$ cat config.mk
export PLATFORM = asap7
export DESIGN_NAME = k_and_s_datapath
export DESIGN_NICKNAME = d
export VERILOG_FILES = /design/src/rtl/k_and_s_datapath.sv
export SDC_FILE = /design/constraint.sdc
export NUM_CORES = 1
export LEC_CHECK = 0
export BUFFER_PORTS_ARGS = -buffer_cell BUFx2_ASAP7_75t_R
export CORE_MARGIN = 2.5
export CORE_UTILIZATION = 33
export CORNER = TC
export DETAILED_ROUTE_END_ITERATION = 10
export GPL_TIMING_DRIVEN = 0
export PLACE_DENSITY = 0.62
export SETUP_SLACK_MARGIN = 15.0
export SLEW_MARGIN = 15
export SYNTH_ARGS = -nofsm -noshare
export SYNTH_HDL_FRONTEND = slang
export SYNTH_SLANG_ARGS = --single-unit
$ cat constraint.sdc
# times in ps, capacitances in fF
create_clock -name clk -period 890 [get_ports clk]
set_input_delay 89 -clock clk [delete_from_list [all_inputs] [get_ports clk]]
set_output_delay 89 -clock clk [all_outputs]
set_load 1 [all_outputs]
$ cat src/rtl/k_and_s_datapath.sv
// Datapath of the K&S multicycle processor: PC, IR, 4x16 register file, ALU and flags.
// The control unit sequences it through per-cycle enables and selects.
package k_and_s_pkg;
  typedef enum logic [3:0] {
    I_NOP, I_LOAD, I_STORE, I_MOVE, I_ADD, I_SUB, I_AND, I_OR,
    I_BRANCH, I_BZERO, I_BNZERO, I_BNEG, I_BNNEG, I_BOV, I_BNOV, I_HALT
  } decoded_instruction_type;
endpackage

module k_and_s_datapath
  import k_and_s_pkg::*;
(
  input  logic                    clk,
  input  logic                    rst_n,
  input  logic                    branch,
  input  logic                    pc_enable,
  input  logic                    ir_enable,
  input  logic                    write_reg_enable,
  input  logic                    addr_sel,
  input  logic                    c_sel,
  input  logic                    flags_reg_enable,
  input  logic [1:0]              operation,
  output decoded_instruction_type decoded_instruction,
  output logic                    zero_op,
  output logic                    neg_op,
  output logic                    unsigned_overflow,
  output logic                    signed_overflow,
  output logic [4:0]              ram_addr,
  output logic [15:0]             data_out,
  input  logic [15:0]             data_in
);
  localparam int DATA_W = 16;
  localparam int ADDR_W = 5;

  logic [ADDR_W-1:0]        pc;
  logic [DATA_W-1:0]        ir;
  logic [DATA_W-1:0]        regs [4];
  logic [1:0]               ra_idx, rb_idx, rd_idx;
  logic signed [DATA_W-1:0] alu_a, alu_b, alu_res;
  logic [DATA_W:0]          alu_wide;
  logic                     alu_uov, alu_sov;
  logic [DATA_W-1:0]        wr_data;

  function automatic logic add_ovf(input logic signed [DATA_W-1:0] a, b, r);
    return (a[DATA_W-1] == b[DATA_W-1]) && (r[DATA_W-1] != a[DATA_W-1]);
  endfunction

  function automatic logic sub_ovf(input logic signed [DATA_W-1:0] a, b, r);
    return (a[DATA_W-1] != b[DATA_W-1]) && (r[DATA_W-1] != a[DATA_W-1]);
  endfunction

  assign ram_addr = addr_sel ? pc : ir[4:0];
  assign data_out = regs[ir[6:5]];

  always_comb begin
    decoded_instruction = I_NOP;
    case (ir[15:8])
      8'hFF:   decoded_instruction = I_HALT;
      8'h01:   decoded_instruction = I_BRANCH;
      8'h02:   decoded_instruction = I_BZERO;
      8'h03:   decoded_instruction = I_BNZERO;
      8'h04:   decoded_instruction = I_BNEG;
      8'h05:   decoded_instruction = I_BNNEG;
      8'h06:   decoded_instruction = I_BOV;
      8'h07:   decoded_instruction = I_BNOV;
      8'h81:   decoded_instruction = I_LOAD;
      8'h82:   decoded_instruction = I_STORE;
      8'h91:   decoded_instruction = I_MOVE;
      8'hA1:   decoded_instruction = I_ADD;
      8'hA2:   decoded_instruction = I_SUB;
      8'hA3:   decoded_instruction = I_AND;
      8'hA4:   decoded_instruction = I_OR;
      default: decoded_instruction = I_NOP;
    endcase
  end

  // Register fields sit in different IR positions depending on the instruction class.
  always_comb begin
    ra_idx = ir[3:2];
    rb_idx = ir[1:0];
    rd_idx = ir[5:4];
    case (decoded_instruction)
      I_LOAD: rd_idx = ir[6:5];
      I_MOVE: begin
        rd_idx = ir[3:2];
        ra_idx = ir[1:0];
      end
      default: ;
    endcase
  end

  // MOVE feeds ra into both ALU inputs; the control unit issues OR so the result is ra.
  assign alu_a = regs[ra_idx];
  assign alu_b = (decoded_instruction == I_MOVE) ? regs[ra_idx] : regs[rb_idx];

  always_comb begin
    alu_wide = '0;
    alu_sov  = 1'b0;
    case (operation)
      2'b00: begin
        alu_wide = {1'b0, alu_a} + {1'b0, alu_b};
        alu_sov  = add_ovf(alu_a, alu_b, $signed(alu_wide[DATA_W-1:0]));
      end
      2'b01: begin
        alu_wide = {1'b0, alu_a} - {1'b0, alu_b};
        alu_sov  = sub_ovf(alu_a, alu_b, $signed(alu_wide[DATA_W-1:0]));
      end
      2'b10:   alu_wide = {1'b0, alu_a & alu_b};
      default: alu_wide = {1'b0, alu_a | alu_b};
    endcase
  end

  assign alu_res = $signed(alu_wide[DATA_W-1:0]);
  assign alu_uov = ~operation[1] & alu_wide[DATA_W];
  assign wr_data = c_sel ? alu_res : data_in;

  always_ff @(posedge clk or negedge rst_n) begin
    if (!rst_n) begin
      pc                <= '0;
      ir                <= '0;
      zero_op           <= 1'b0;
      neg_op            <= 1'b0;
      unsigned_overflow <= 1'b0;
      signed_overflow   <= 1'b0;
    end else begin
      if (pc_enable) pc <= branch ? ir[4:0] : pc + 5'd1;
      if (ir_enable) ir <= data_in;
      if (flags_reg_enable) begin
        zero_op           <= (alu_res == '0);
        neg_op            <= alu_res[DATA_W-1];
        unsigned_overflow <= alu_uov;
        signed_overflow   <= alu_sov;
      end
    end
  end

  always_ff @(posedge clk or negedge rst_n) begin
    if (!rst_n) begin
      for (int i = 0; i < 4; i++) regs[i] <= '0;
    end else if (write_reg_enable) begin
      regs[rd_idx] <= wr_data;
    end
  end

endmodule

* Word-level counts from Yosys, hierarchy flattened
Index checks and enable logic that the tools add are counted.
** Cells by class
- Magnitude comparators :: 5
- Equality and inequality tests :: 23
- Shift-type cells :: 0
- Add/subtract/negate cells :: 3
- Bitwise logic cells :: 8
- Reductions and logical operators :: 5
- $mul :: 0
- Muxes and demuxes :: 21
- Div/mod/pow operators :: 0
** Operators by type and width (number)
- $mux W16 :: 9
- $bmux W16 S2 :: 3
- $bwmux W64 :: 1
- $eq A8 B8 Y1 const B :: 8
- $pmux W4 S15 :: 1
- $pmux W17 S3 :: 1
- $demux W16 S2 :: 1
- $eq A8 B3 Y1 const B :: 4
- $add A16 B16 Y17 :: 1
- $sub A16 B16 Y17 :: 1
- $and A16 B16 Y16 :: 1
- $eq A8 B2 Y1 const B :: 2
- $logic_not A16 Y1 :: 1
- $or A16 B16 Y16 :: 1
- $ge A3 B3 Y1 const B :: 4
- $not A2 Y3 :: 4
- $mux W5 :: 2
- $eq A8 B1 Y1 const B :: 1
- $add A5 B1 Y5 const B :: 1
- $eq A4 B1 Y1 const B :: 1
- $eq A4 B2 Y1 const B :: 1
- $pmux W2 S2 :: 1
- $logic_and A1 B1 Y1 :: 3
- $lt A3 B1 Y1 const B :: 1
- 9 further kinds :: 11
** Word-level totals
- Output and inout bits :: 29
- Logic and storage cells :: 75
- Register bits :: 89
- Bits in read-only memories :: 0
- Bits of input ports :: 27
- Memory bits (writable) :: 0
- Memories :: 0
- Bits in latches :: 0

* Logic depth before layout (Yosys ltp)
Gate-level depths: netlist (run 1).
- Depth after elaboration :: 13
- Gate-level depth with buffers :: 22
- Gate-level depth less buffers :: 18

* Least setup slack after synthesis (run 1)
OpenSTA, ideal clock, no wires.
- Path type :: reg-to-reg
- Start :: register ir[14]
- End :: register zero_op
- Setup slack :: 152.3 ps
- Arrival :: 716.1 ps
- Period minus slack after synthesis :: 737.7 ps
- Stages on the path, launching flop included :: 20
- Buffers on the path :: 1
- Path through :: DFFASRHQNx1 -> INVx2 -> OR4x1 -> BUFx4f -> OA211x2 -> OR5x2 -> NAND3x1 -> OA211x2 -> AND5x1 -> OA211x2 -> OA211x2 -> AO21x2 -> AND5x1 -> AOI211x1 -> FAx1 -> AO32x1 -> NAND2x1 -> OA211x2 -> AND5x1 -> AO32x1
** Between the ends
- Cells in the longest elaborated chain, start to end :: 12
- Elaborated cells on any way between the ends :: 29
** RTL lines
- start, declared :: RTL line 36 : logic [DATA_W-1:0] ir;
- start signal, assigned :: RTL line 127 : if (ir_enable) ir <= data_in;
- $eq A8 B8 Y1 (tied with other cells) :: RTL line 57 : case (ir[15:8])
- $pmux W4 S15 * :: RTL line 57
- $eq A4 B2 Y1 * :: RTL line 82, 94
- $mux W2 :: RTL line 82 : case (decoded_instruction)
- $not A2 Y3 (not written as such) :: RTL line 93, 94
- $bmux W16 S2 :: RTL line 93, 94
- $mux W16 (not written as such) (2 in series) :: RTL line 93, 94
- $mux W16 :: RTL line 94 : assign alu_b = (decoded_instruction == I_MOVE) ? regs[ra_idx] : regs[rb_idx];
- $sub A16 B16 Y17 (tied with other cells) :: RTL line 105 : alu_wide = {1'b0, alu_a} - {1'b0, alu_b};
- $pmux W17 S3 * :: RTL line 99 : case (operation)
- $logic_not A16 Y1 * :: RTL line 129 : zero_op <= (alu_res == '0);
- end signal, assigned :: RTL line 129
- end, declared :: RTL line 24 : output logic zero_op,
Every way passes the cells marked *; elsewhere a longest branch is shown, timed or not. The select of a mux whose other input is x is not followed.
A chain may end at the register's enable or synchronous reset.

* Worst setup path after layout (run 1)
- Start :: register ir[10]
- End :: register zero_op
Same word-level chain as after synthesis.

==> out/metrics.cfg, run 1 <==
[synth]
synth_comb_area_leader = compound AO/OA/AOI/OAI gates
ys_ff_latch = 88
netlist_instances = 1249
synthAdderAreaFrac_pct = 2.37
synth_async_sr_flop_share_pct = 100
synth.distinct_cells = 46
synth_ff_type = DFFASRHQNx1
avgSynthCellArea_um2 = 0.118
synth_xor_area_share_pct = 2.50
yosysSeqAreaShare_pct = 22.6
synth_compound_gate_area_share_pct = 36.1
synth_simple_gate_area_share_pct = 28.6
synth_warnings = 1
synthesis.area_um2 = 148

[power_and_ir_drop]
p_leak_nw = 111
peakVddDrop_uv = 1140
p_total_mw = 0.882
powerDensity_nw_per_um2 = 5440

[floorplan]
die_h_um = 26.2
rows = 77
die-area_um2 = 684
initial_core_util_pct = 33.6
die_x_um = 26.2
io_pins = 56
coreArea_um2 = 439

[detailed_routing]
wl_um = 4690
wirelength_m2_um = 1660
drtPass1Iterations = 4
wl_m4_um = 604
drt_iter0_drc = 327
via_per_inst = 8.31
drcViolationCount = 0
post_drt_wl_per_cell_um = 3.01
dr_wl_m3_um = 2300
ant_nets = 0
vias = 12900

[setup_path]
crit_slowest_cell = DFFASRHQNx1
cp-end-kind = flip-flop
crit_top_cell = OA211x2
reg2reg_from = ir[10]
crit_arrival_ps = 876
worstReg2RegEnd = zero_op
path_buf_inv = 2
rr_worst_depth = 20
worstPathCellList = AND2x2 -> AND3x1 -> BUFx3 -> BUFx3 -> NAND2x1 -> OA211x2 -> AO21x1 -> XNOR2x2 -> AND5x1 -> OA211x2 -> OA211x2 -> AO21x2 -> AO22x1 -> AOI211x1 -> FAx1 -> AO32x1 -> NAND2x1 -> OA211x2 -> AND5x1 -> AO32x1
startpoint_type = flip-flop
critPathTopFamily = compound AO/OA/AOI/OAI gates
crit_path_max_fanout = 10
critPathKind = flip-flop to flip-flop
required_ps = 942
critPathMaxStageDelay_ps = 90
rrSetupSlack_ps = 66

[placement]
place_ws_ps = 79.0
place_inst = 1541
placed_area_um2 = 160
routabilityCongestion = 0.617
port_buffers = 49
dp.final_hpwl_um = 3670

[clock_network]
cts_resized = 0
ctsHoldBuffers = 0
cts_buffer_depth = 2
clk_latency_ps = 71
cts_tree = done
cts-root-buf = BUFx4
path_clk_slew_ps = 26
cts_setup_buffers = 0
cts_made_buffers = 9
htreeDepth = 3
clock-sinks = 88

[job]
max_cap_violations = 0

[sta]
slew_viol_final = 0
fin_crit_sh_pct = 92.5
rsz0062_at_grt = no
tightest_slew_ps = 105
finClkSkew_ps = 6.15
max_slew_margin_pct = 67.1
max_clock_freq_ghz = 1.21
hold_viol = 0
period_needed_ps = 824
tns_ps = 0
finalWorstSetupSlack_ps = 66.4
setup_viol = 0

[final_layout]
finalNonFillerCells = 1557
drive_gt1_share_pct = 35.1
nets = 1428
diodes = 0
area_growth_pct = 9.71
final_cell_mix = NAND2x1, AO21x1, BUFx2, DFFASRHQNx1, TIEHIx1
final_common_cell = NAND2x1
stdcell_area_um2 = 162

[global_routing]
grt_start_max_net_pins = 36
grt_pass1_wl_um = 6770
grt_pass1_vias = 11300
track_usage_pct = 8.07
grt_remaining_overflow = 0

[hold_path]
hold_class = input pin to asynchronous set/reset pin

[status]
status = completed

-- through the flow --
| stage | hold WS [ps] | util (%) |
|---|---|---|
| after detailed placement | 58.0 | 36.5 |
| after global routing | 14.9 | 36.9 |
| after global placement | 58.2 | 36.4 |
| after floorplan | 55.1 | - |
| after CTS | 17.3 | 36.9 |
| final | 19.2 | 36.9 |
-- state kept, by name (all words and copies together), names as in the netlist --
name	count
ir	15
zero_op	1
signed_overflow	1
pc	5
neg_op	1
unsigned_overflow	1
regs	64
-- cells in the mapped netlist, drive strengths merged, types with 20 or more instances --
master,instances,area share [%]
AND3,47,2.8
NAND2,158,9.4
OR4,21,1.5
AND2,63,3.7
AO21,150,8.9
OA211,60,4.7
NOR2,84,5.0
AO22,32,2.8
AOI21,34,2.7
MAJ,22,2.0
INV,85,2.5
XNOR2,20,2.2
DFFASRHQN,88,23
OR2,29,1.7
OR3,28,1.7
OA21,83,5.7
BUF,104,5.3
-- cells by family after synthesis --
family,after synthesis
adder cells (fa/ha/maj),25
buffers and inverters,189
flip-flops,88
AO/OA/AOI/OAI,459
AND/OR/NAND/NOR,464
XOR/XNOR,23
other,1
-- worst reg2reg max path: cells and delay by family (launching register included) --
family,cells,stage delay [ps]
xor+xnor,1,52
simple gates,6,193
fa+ha+maj,1,47
buf+inv,2,59
compound gates,10,366
flops,1,90
-- worst max path at each step --
stage / startpoint / endpoint / slack [ps] / cells past startpoint
2_1_floorplan: ir[14] / zero_op / 152 / 19
3_3_place_gp: ir[10] / zero_op / 74 / 20
3_5_place_dp: ir[10] / zero_op / 79 / 20
4_1_cts: ir[10] / zero_op / 77 / 20
5_1_grt: ir[10] / zero_op / 50 / 20
6_report: ir[10] / zero_op / 66 / 20
-- layer usage --
layer,vias to the layer above,global-route usage (%),part of all wire (%)
M7,-,0,0
M6,0,0,0
M5,0,1.53,2.7
M4,87,2.79,13
M3,979,16.8,49
M2,7238,17.8,35
M1,4641,-,-
-- power breakdown --
| part | switching, mW | internal, mW |
|---|---|---|
| Combinational | 0.314 | 0.291 |
| Clock | 0.0420 | 0.0333 |
| Sequential | 0.0445 | 0.157 |
| Total | 0.400 | 0.481 |
-- cell type report --
cell class | count | area, µm²
flip-flops and latches | 88 | 33.4
multi-input cells | 971 | 103
repair buffers | 51 | 4.23
tie cells | 88 | 3.85
plain buffers | 104 | 7.86
clock buffers | 13 | 1.55
inverters | 85 | 3.75
well taps | 154 | 4.49
fillers | 2182 | 277
clock inverters | 3 | 0.277
(Power assumes the default switching activity.)
==> inputs of run 2 (changes only) <==
--- a/config.mk
+++ b/config.mk
@@ -7,11 +7,12 @@
 export LEC_CHECK = 0
 export BUFFER_PORTS_ARGS = -buffer_cell BUFx2_ASAP7_75t_R
 export CORE_MARGIN = 2.5
-export CORE_UTILIZATION = 33
+export CORE_UTILIZATION = 45
 export CORNER = TC
 export DETAILED_ROUTE_END_ITERATION = 10
 export GPL_TIMING_DRIVEN = 0
-export PLACE_DENSITY = 0.62
+export PLACE_DENSITY = 0.76
+export RECOVER_POWER = 100
 export SETUP_SLACK_MARGIN = 15.0
 export SLEW_MARGIN = 15
 export SYNTH_ARGS = -nofsm -noshare
==> run 2 against run 1 <==
Against the previous run:
- first-iteration DRC count rose by 17%
- register-to-register slack got worse by 16 ps
- routed wire length fell by 7.2%
- utilization rose by 13 points
- sequential share of layout area rose by 0.13 points
- clock skew fell by 1.3 ps
- clock power rose by 4.8%
- critical path depth did not move
==> out/metrics.cfg, run 2 (synthesized netlist as in run 1, its figures left out) <==
[clock_network]
clk_latency_ps = 69  ; -2 ps
path_clk_slew_ps = 29  ; +2 ps
htreeDepth = 3  ; unchanged
clock-sinks = 88  ; unchanged
cts_tree = done
cts_setup_buffers = 0  ; unchanged
ctsHoldBuffers = 0  ; unchanged
cts-root-buf = BUFx4
cts_resized = 0  ; unchanged
cts_buffer_depth = 2  ; unchanged
cts_made_buffers = 9  ; unchanged

[final_layout]
drive_gt1_share_pct = 35.1  ; unchanged
regArea_um2 = 33.4  ; unchanged
largest_register_ffs = 64  ; unchanged
final_common_cell = NAND2x1
final_cell_mix = NAND2x1, BUFx2, AO21x1, DFFASRHQNx1, TIEHIx1
nets = 1428  ; unchanged
fillCellCount = 1698  ; -22%
multi_input_area_um2 = 103  ; unchanged
diodes = 0  ; unchanged
largest-register = regs
reg_top3 = regs x64, ir x15, pc x5
area_growth_pct = 9.04

[sta]
tightest_slew_ps = 185  ; +80.2 ps
holdWs_ps = 30.6  ; +11.4 ps
fin_crit_sh_pct = 94.3  ; +1.8 points
max_clock_freq_ghz = 1.19  ; -1.9%
setup_viol = 0  ; unchanged
finClkSkew_ps = 4.89  ; -1.26 ps
period_needed_ps = 839  ; +15.6 ps
slew_viol_final = 0  ; unchanged
tns_ps = 0  ; unchanged
max_slew_margin_pct = 42.1  ; -25 points
rsz0062_at_grt = no
hold_viol = 0  ; unchanged

[setup_path]
cp-end-kind = flip-flop
crit_path_max_fanout = 10  ; unchanged
startpoint_type = flip-flop
worstReg2RegEnd = zero_op
reg2reg_from = ir[10]
critPathKind = flip-flop to flip-flop
crit_arrival_ps = 891  ; +15 ps
required_ps = 942  ; about the same
rr_worst_depth = 20  ; unchanged
rrSetupSlack_ps = 51  ; -16 ps

[detailed_routing]
via_per_inst = 8.41  ; +1.1%
drtPass1Iterations = 4  ; unchanged
ant_nets = 0  ; unchanged
vias = 12900  ; -0.33%
drcViolationCount = 0  ; unchanged
wl_um = 4350  ; -7.2%
drt_iter0_drc = 381  ; +17%
post_drt_wl_per_cell_um = 2.83  ; -5.9%

[floorplan]
coreArea_um2 = 321  ; -27%
rows = 66  ; -14%
die_x_um = 23.1  ; -12%
io_pins = 56  ; unchanged
die-area_um2 = 534  ; -22%
initial_core_util_pct = 46.0  ; +12 points
die_h_um = 23.1  ; -12%

[power_and_ir_drop]
p_leak_nw = 110  ; -0.95%
powerDensity_nw_per_um2 = 5490  ; +0.87%
peakVddDrop_uv = 1290  ; +13%

[global_routing]
track_usage_pct = 9.50  ; +1.4 points
grt_pass1_vias = 11300  ; +0.15%
grt_remaining_overflow = 0  ; unchanged
grt_pass1_wl_um = 6420  ; -5.2%
grt_start_max_net_pins = 40  ; +11%

[status]
status = completed

[job]
max_cap_violations = 0  ; unchanged

[placement]
port_buffers = 49  ; unchanged
dp.final_hpwl_um = 3420  ; -6.8%
routabilityCongestion = 0.652  ; +5.6%

[hold_path]
hold_class = input pin to asynchronous set/reset pin

run 2: cell count changes in the layout (fill, tap and decap cells not counted), moves of 2 or more:
cell and delta:
BUFx16f -2, BUFx3 -3, BUFx2 +6, BUFx8 -2
BUFx10 +2
run 2: critical path, stage by stage (launching register included):
cell and delay [ps]:
DFFASRHQNx1 91, AND2x2 41, AND3x1 22, BUFx2 32, BUFx2 37, NAND2x1 48, OA211x2 47, AO21x1 41
XNOR2x2 51, AND5x1 28, OA211x2 40, OA211x2 38, AO21x2 29, AO22x1 28, AOI211x1 32, FAx1 51
AO32x1 38, NAND2x1 11, OA211x2 39, AND5x1 44, AO32x1 26
run 2: area by class of cell:
cell class / count / share of cell area (%)
Multi-Input combinational cell: 971 / 63.8
Sequential cell: 88 / 20.7
Buffer: 104 / 4.79
Tap cell: 132 / 2.39
Tie cell: 88 / 2.39
Inverter: 85 / 2.33
Timing Repair Buffer: 51 / 2.31
Clock buffer: 12 / 0.951
Clock inverter: 4 / 0.371
run 2: power breakdown:
group | internal, mW | switching [mW]
Clock | 0.0350 | 0.0440
Combinational | 0.290 | 0.312
Sequential | 0.157 | 0.0459
Total | 0.482 | 0.402
run 2: worst max-delay path by stage:
| stage | startpoint | endpoint | depth (start not counted) |
|---|---|---|---|
| floorplan | ir[14] | zero_op | 19 |
| global placement | ir[10] | zero_op | 20 |
| detailed placement | ir[10] | zero_op | 20 |
| CTS | ir[10] | zero_op | 20 |
| global route | ir[10] | zero_op | 20 |
| finish | ir[10] | zero_op | 20 |
run 2: routing by layer:
layer | routed length, µm | track usage, % | vias to the layer above | part of all wire, %
M1 | - | - | 4641 | -
M2 | 1350 | 20.2 | 6910 | 31
M3 | 2140 | 19.9 | 1212 | 49
M4 | 722 | 3.83 | 129 | 17
M5 | 122 | 1.93 | 6 | 2.8
M6 | 2 | 0.0115 | 4 | 0.046
M7 | 8 | 0.116 | - | 0.18
run 2: metrics by stage:
step | cells | setup slack [ps] | utilization [%] | total power, mW | instance area, µm²
final | 1535 | 50.8 | 50.1 | 0.884 | 161
after global routing | 1535 | 34.6 | 50.1 | 0.911 | 161
after CTS | 1535 | 76.0 | 50.3 | 0.876 | 162
after detailed placement | 1519 | 77.4 | 49.7 | 0.800 | 160
after global placement | 1517 | 84.0 | 49.4 | 0.792 | 159
after floorplan | 1336 | 152 | - | 0.712 | 152
==> inputs of run 3 (changes only) <==
--- a/config.mk
+++ b/config.mk
@@ -6,6 +6,7 @@
 export NUM_CORES = 1
 export LEC_CHECK = 0
 export BUFFER_PORTS_ARGS = -buffer_cell BUFx2_ASAP7_75t_R
+export CORE_ASPECT_RATIO = 1.5
 export CORE_MARGIN = 2.5
 export CORE_UTILIZATION = 45
 export CORNER = TC
==> run 3 against run 2 <==
Against the previous run:
- routed wire length fell by 1.8%
- sequential share of layout area fell by 0.12 points
- register-to-register slack got worse by 11 ps
- sequential power barely moved
- critical path type unchanged
- highest routed layer is now M6
==> out/metrics.cfg, run 3 (synthesized netlist as in run 1, its figures left out) <==
[status]
status = completed

[clock_network]
cts_tree = done
cts_setup_buffers = 0  ; unchanged
cts-root-buf = BUFx8
cts_resized = 0  ; unchanged
cts_buffer_depth = 2  ; unchanged
path_clk_slew_ps = 19  ; -10 ps
clk_latency_ps = 58  ; -12 ps
cts_made_buffers = 9  ; unchanged
clock-sinks = 88  ; unchanged
htreeDepth = 3  ; unchanged
ctsHoldBuffers = 0  ; unchanged

[setup_path]
crit_top_cell = OA211x2
path_depth = 20  ; unchanged
crit_path_max_fanout = 10  ; unchanged
cp-end-kind = flip-flop
critPathMaxStageDelay_ps = 89  ; -2 ps
critPathKind = flip-flop to flip-flop
reg2reg_from = ir[10]
cp-startpoint = ir[10]
timing.critical_path.to = zero_op
critPathTopFamily = compound AO/OA/AOI/OAI gates
worstPathCellList = AND2x2 -> AND3x1 -> BUFx2 -> BUFx2 -> NAND2x1 -> OA211x2 -> AO21x1 -> XNOR2x2 -> AND5x1 -> OA211x2 -> OA211x2 -> AO21x2 -> AO22x1 -> AOI211x1 -> FAx1 -> AO32x1 -> NAND2x1 -> OA211x2 -> AND5x1 -> AO32x1
crit_slowest_cell = DFFASRHQNx1
startpoint_type = flip-flop
crit_arrival_ps = 890  ; about the same
required_ps = 930  ; -12 ps
path_buf_inv = 2  ; unchanged
worstReg2RegEnd = zero_op
rr_worst_depth = 20  ; unchanged
rrSetupSlack_ps = 40  ; -11 ps

[detailed_routing]
vias = 12700  ; -1.4%
wl_m4_um = 414  ; -43%
drcViolationCount = 0  ; unchanged
post_drt_wl_per_cell_um = 2.73  ; -3.7%
drt_iter0_drc = 282  ; -26%
wirelength_m2_um = 1230  ; -8.5%
wl_um = 4270  ; -1.8%
dr_wl_m3_um = 2320  ; +8.4%
drtPass1Iterations = 4  ; unchanged
via_per_inst = 8.13  ; -3.3%
ant_nets = 0  ; unchanged

[sta]
fin_crit_sh_pct = 95.5  ; +1.2 points
max_clock_freq_ghz = 1.18  ; -1.3%
setup_viol = 0  ; unchanged
slew_viol_final = 0  ; unchanged
rsz0062_at_grt = no
tns_ps = 0  ; unchanged
period_needed_ps = 850  ; +10.9 ps
max_slew_margin_pct = 49.1  ; +7.0 points
hold_viol = 0  ; unchanged
tightest_slew_ps = 163  ; -22.5 ps
finClkSkew_ps = 4.73  ; -0.155 ps

[floorplan]
coreArea_um2 = 322  ; +0.31%
initial_core_util_pct = 45.8  ; -0.14 points
rows = 81  ; +23%
io_pins = 56  ; unchanged
die-area_um2 = 538  ; +0.70%
die_x_um = 19.8  ; -14%
die_h_um = 27.2  ; +18%

[power_and_ir_drop]
power.internal_mw = 0.487  ; +0.98%
seqPwrFrac_pct = 23.0  ; about the same
p_comb_share_pct = 67.5  ; -0.6 points
p_leak_nw = 111  ; +0.37%
pwr-share-clk_pct = 9.4  ; +0.5 points
peakVddDrop_uv = 1690  ; +31%
p_sw_share_pct = 45.2  ; -0.28 points
powerDensity_nw_per_um2 = 5480  ; -0.11%
switchingPower_mw = 0.401  ; -0.14%

[final_layout]
final_common_cell = NAND2x1
reg_top3 = regs x64, ir x15, pc x5
stdcell_area_um2 = 162  ; +0.58%
diodes = 0  ; unchanged
drive_gt1_share_pct = 35.1  ; unchanged
largest-register = regs
final_cell_mix = NAND2x1, BUFx2, AO21x1, DFFASRHQNx1, TIEHIx1
area_growth_pct = 9.67
largest_register_ffs = 64  ; unchanged
nets = 1428  ; unchanged

[job]
max_cap_violations = 0  ; unchanged

[global_routing]
track_usage_pct = 9.22  ; -0.28 points
m4_usage_pct = 1.79  ; -2.0 points
grt_pass1_wl_um = 6240  ; -2.7%
grt-busiest-layer = M3
grt_remaining_overflow = 0  ; unchanged
grt_pass1_vias = 11400  ; +0.98%
grtUsagem3_pct = 21.4  ; +1.5 points
grt_start_max_net_pins = 37  ; -7.5%
use_m2_pct = 16.7  ; -3.4 points

[placement]
dp.final_hpwl_um = 3610  ; +5.5%
routabilityCongestion = 0.631  ; -3.2%
port_buffers = 49  ; unchanged
placed_area_um2 = 160  ; +0.47%

[hold_path]
hold_class = input pin to asynchronous set/reset pin

run 3: power by group through the flow:
stage	clock [mW]	combinational [mW]	sequential, mW
global route	0.0878	0.621	0.206
finish	0.0837	0.600	0.205
floorplan	0	0.514	0.198
global placement	0	0.586	0.205
CTS	0.0842	0.595	0.203
detailed placement	0	0.593	0.206
run 3: per-layer routing:
layer,vias up,share of wire [%]
M3,977,54
M2,6920,29
M7,-,0
M1,4641,-
M5,4,6.8
M4,174,9.7
M6,0,0.21
run 3: layout make-up:
type / count / area (µm²)
buffer: 104 / 7.71
clock buffer: 10 / 1.65
clock inverter: 6 / 0.539
fill: 1745 / 160
inverter: 85 / 3.75
multi-input combinational: 971 / 103
sequential: 88 / 33.4
tap: 162 / 4.72
tie: 88 / 3.85
timing repair buffer: 51 / 3.72
run 3: stage by stage:
stage               util [%]  setup WS [ps]  power (mW)  hold WS [ps]  instances
finish                  50.2           39.8       0.888          38.6       1565
global placement        49.6           72.1       0.791          56.8       1547
global route            50.2           31.9       0.915          35.9       1565
detailed placement      49.8           70.4       0.799          58.6       1549
CTS                     50.4           69.8       0.882          27.6       1565
floorplan                  -            152       0.712          55.1       1336
run 3: how the worst min path moves through the flow:
stage,start,end,cells after the start
floorplan,regs[14],regs[14],1
global placement,regs[14],regs[14],1
detailed placement,regs[14],regs[14],1
CTS,rst_n,zero_op,1
global route,rst_n,zero_op,1
finish,rst_n,zero_op,1
run 3: worst reg2reg max path, stage delays in order, from the launching register on:
cell and delay [ps]:
DFFASRHQNx1 89, AND2x2 41, AND3x1 24, BUFx2 35, BUFx2 41, NAND2x1 54
OA211x2 48, AO21x1 39, XNOR2x2 50, AND5x1 27, OA211x2 41, OA211x2 40
AO21x2 31, AO22x1 29, AOI211x1 34, FAx1 50, AO32x1 38, NAND2x1 10
OA211x2 39, AND5x1 46, AO32x1 26
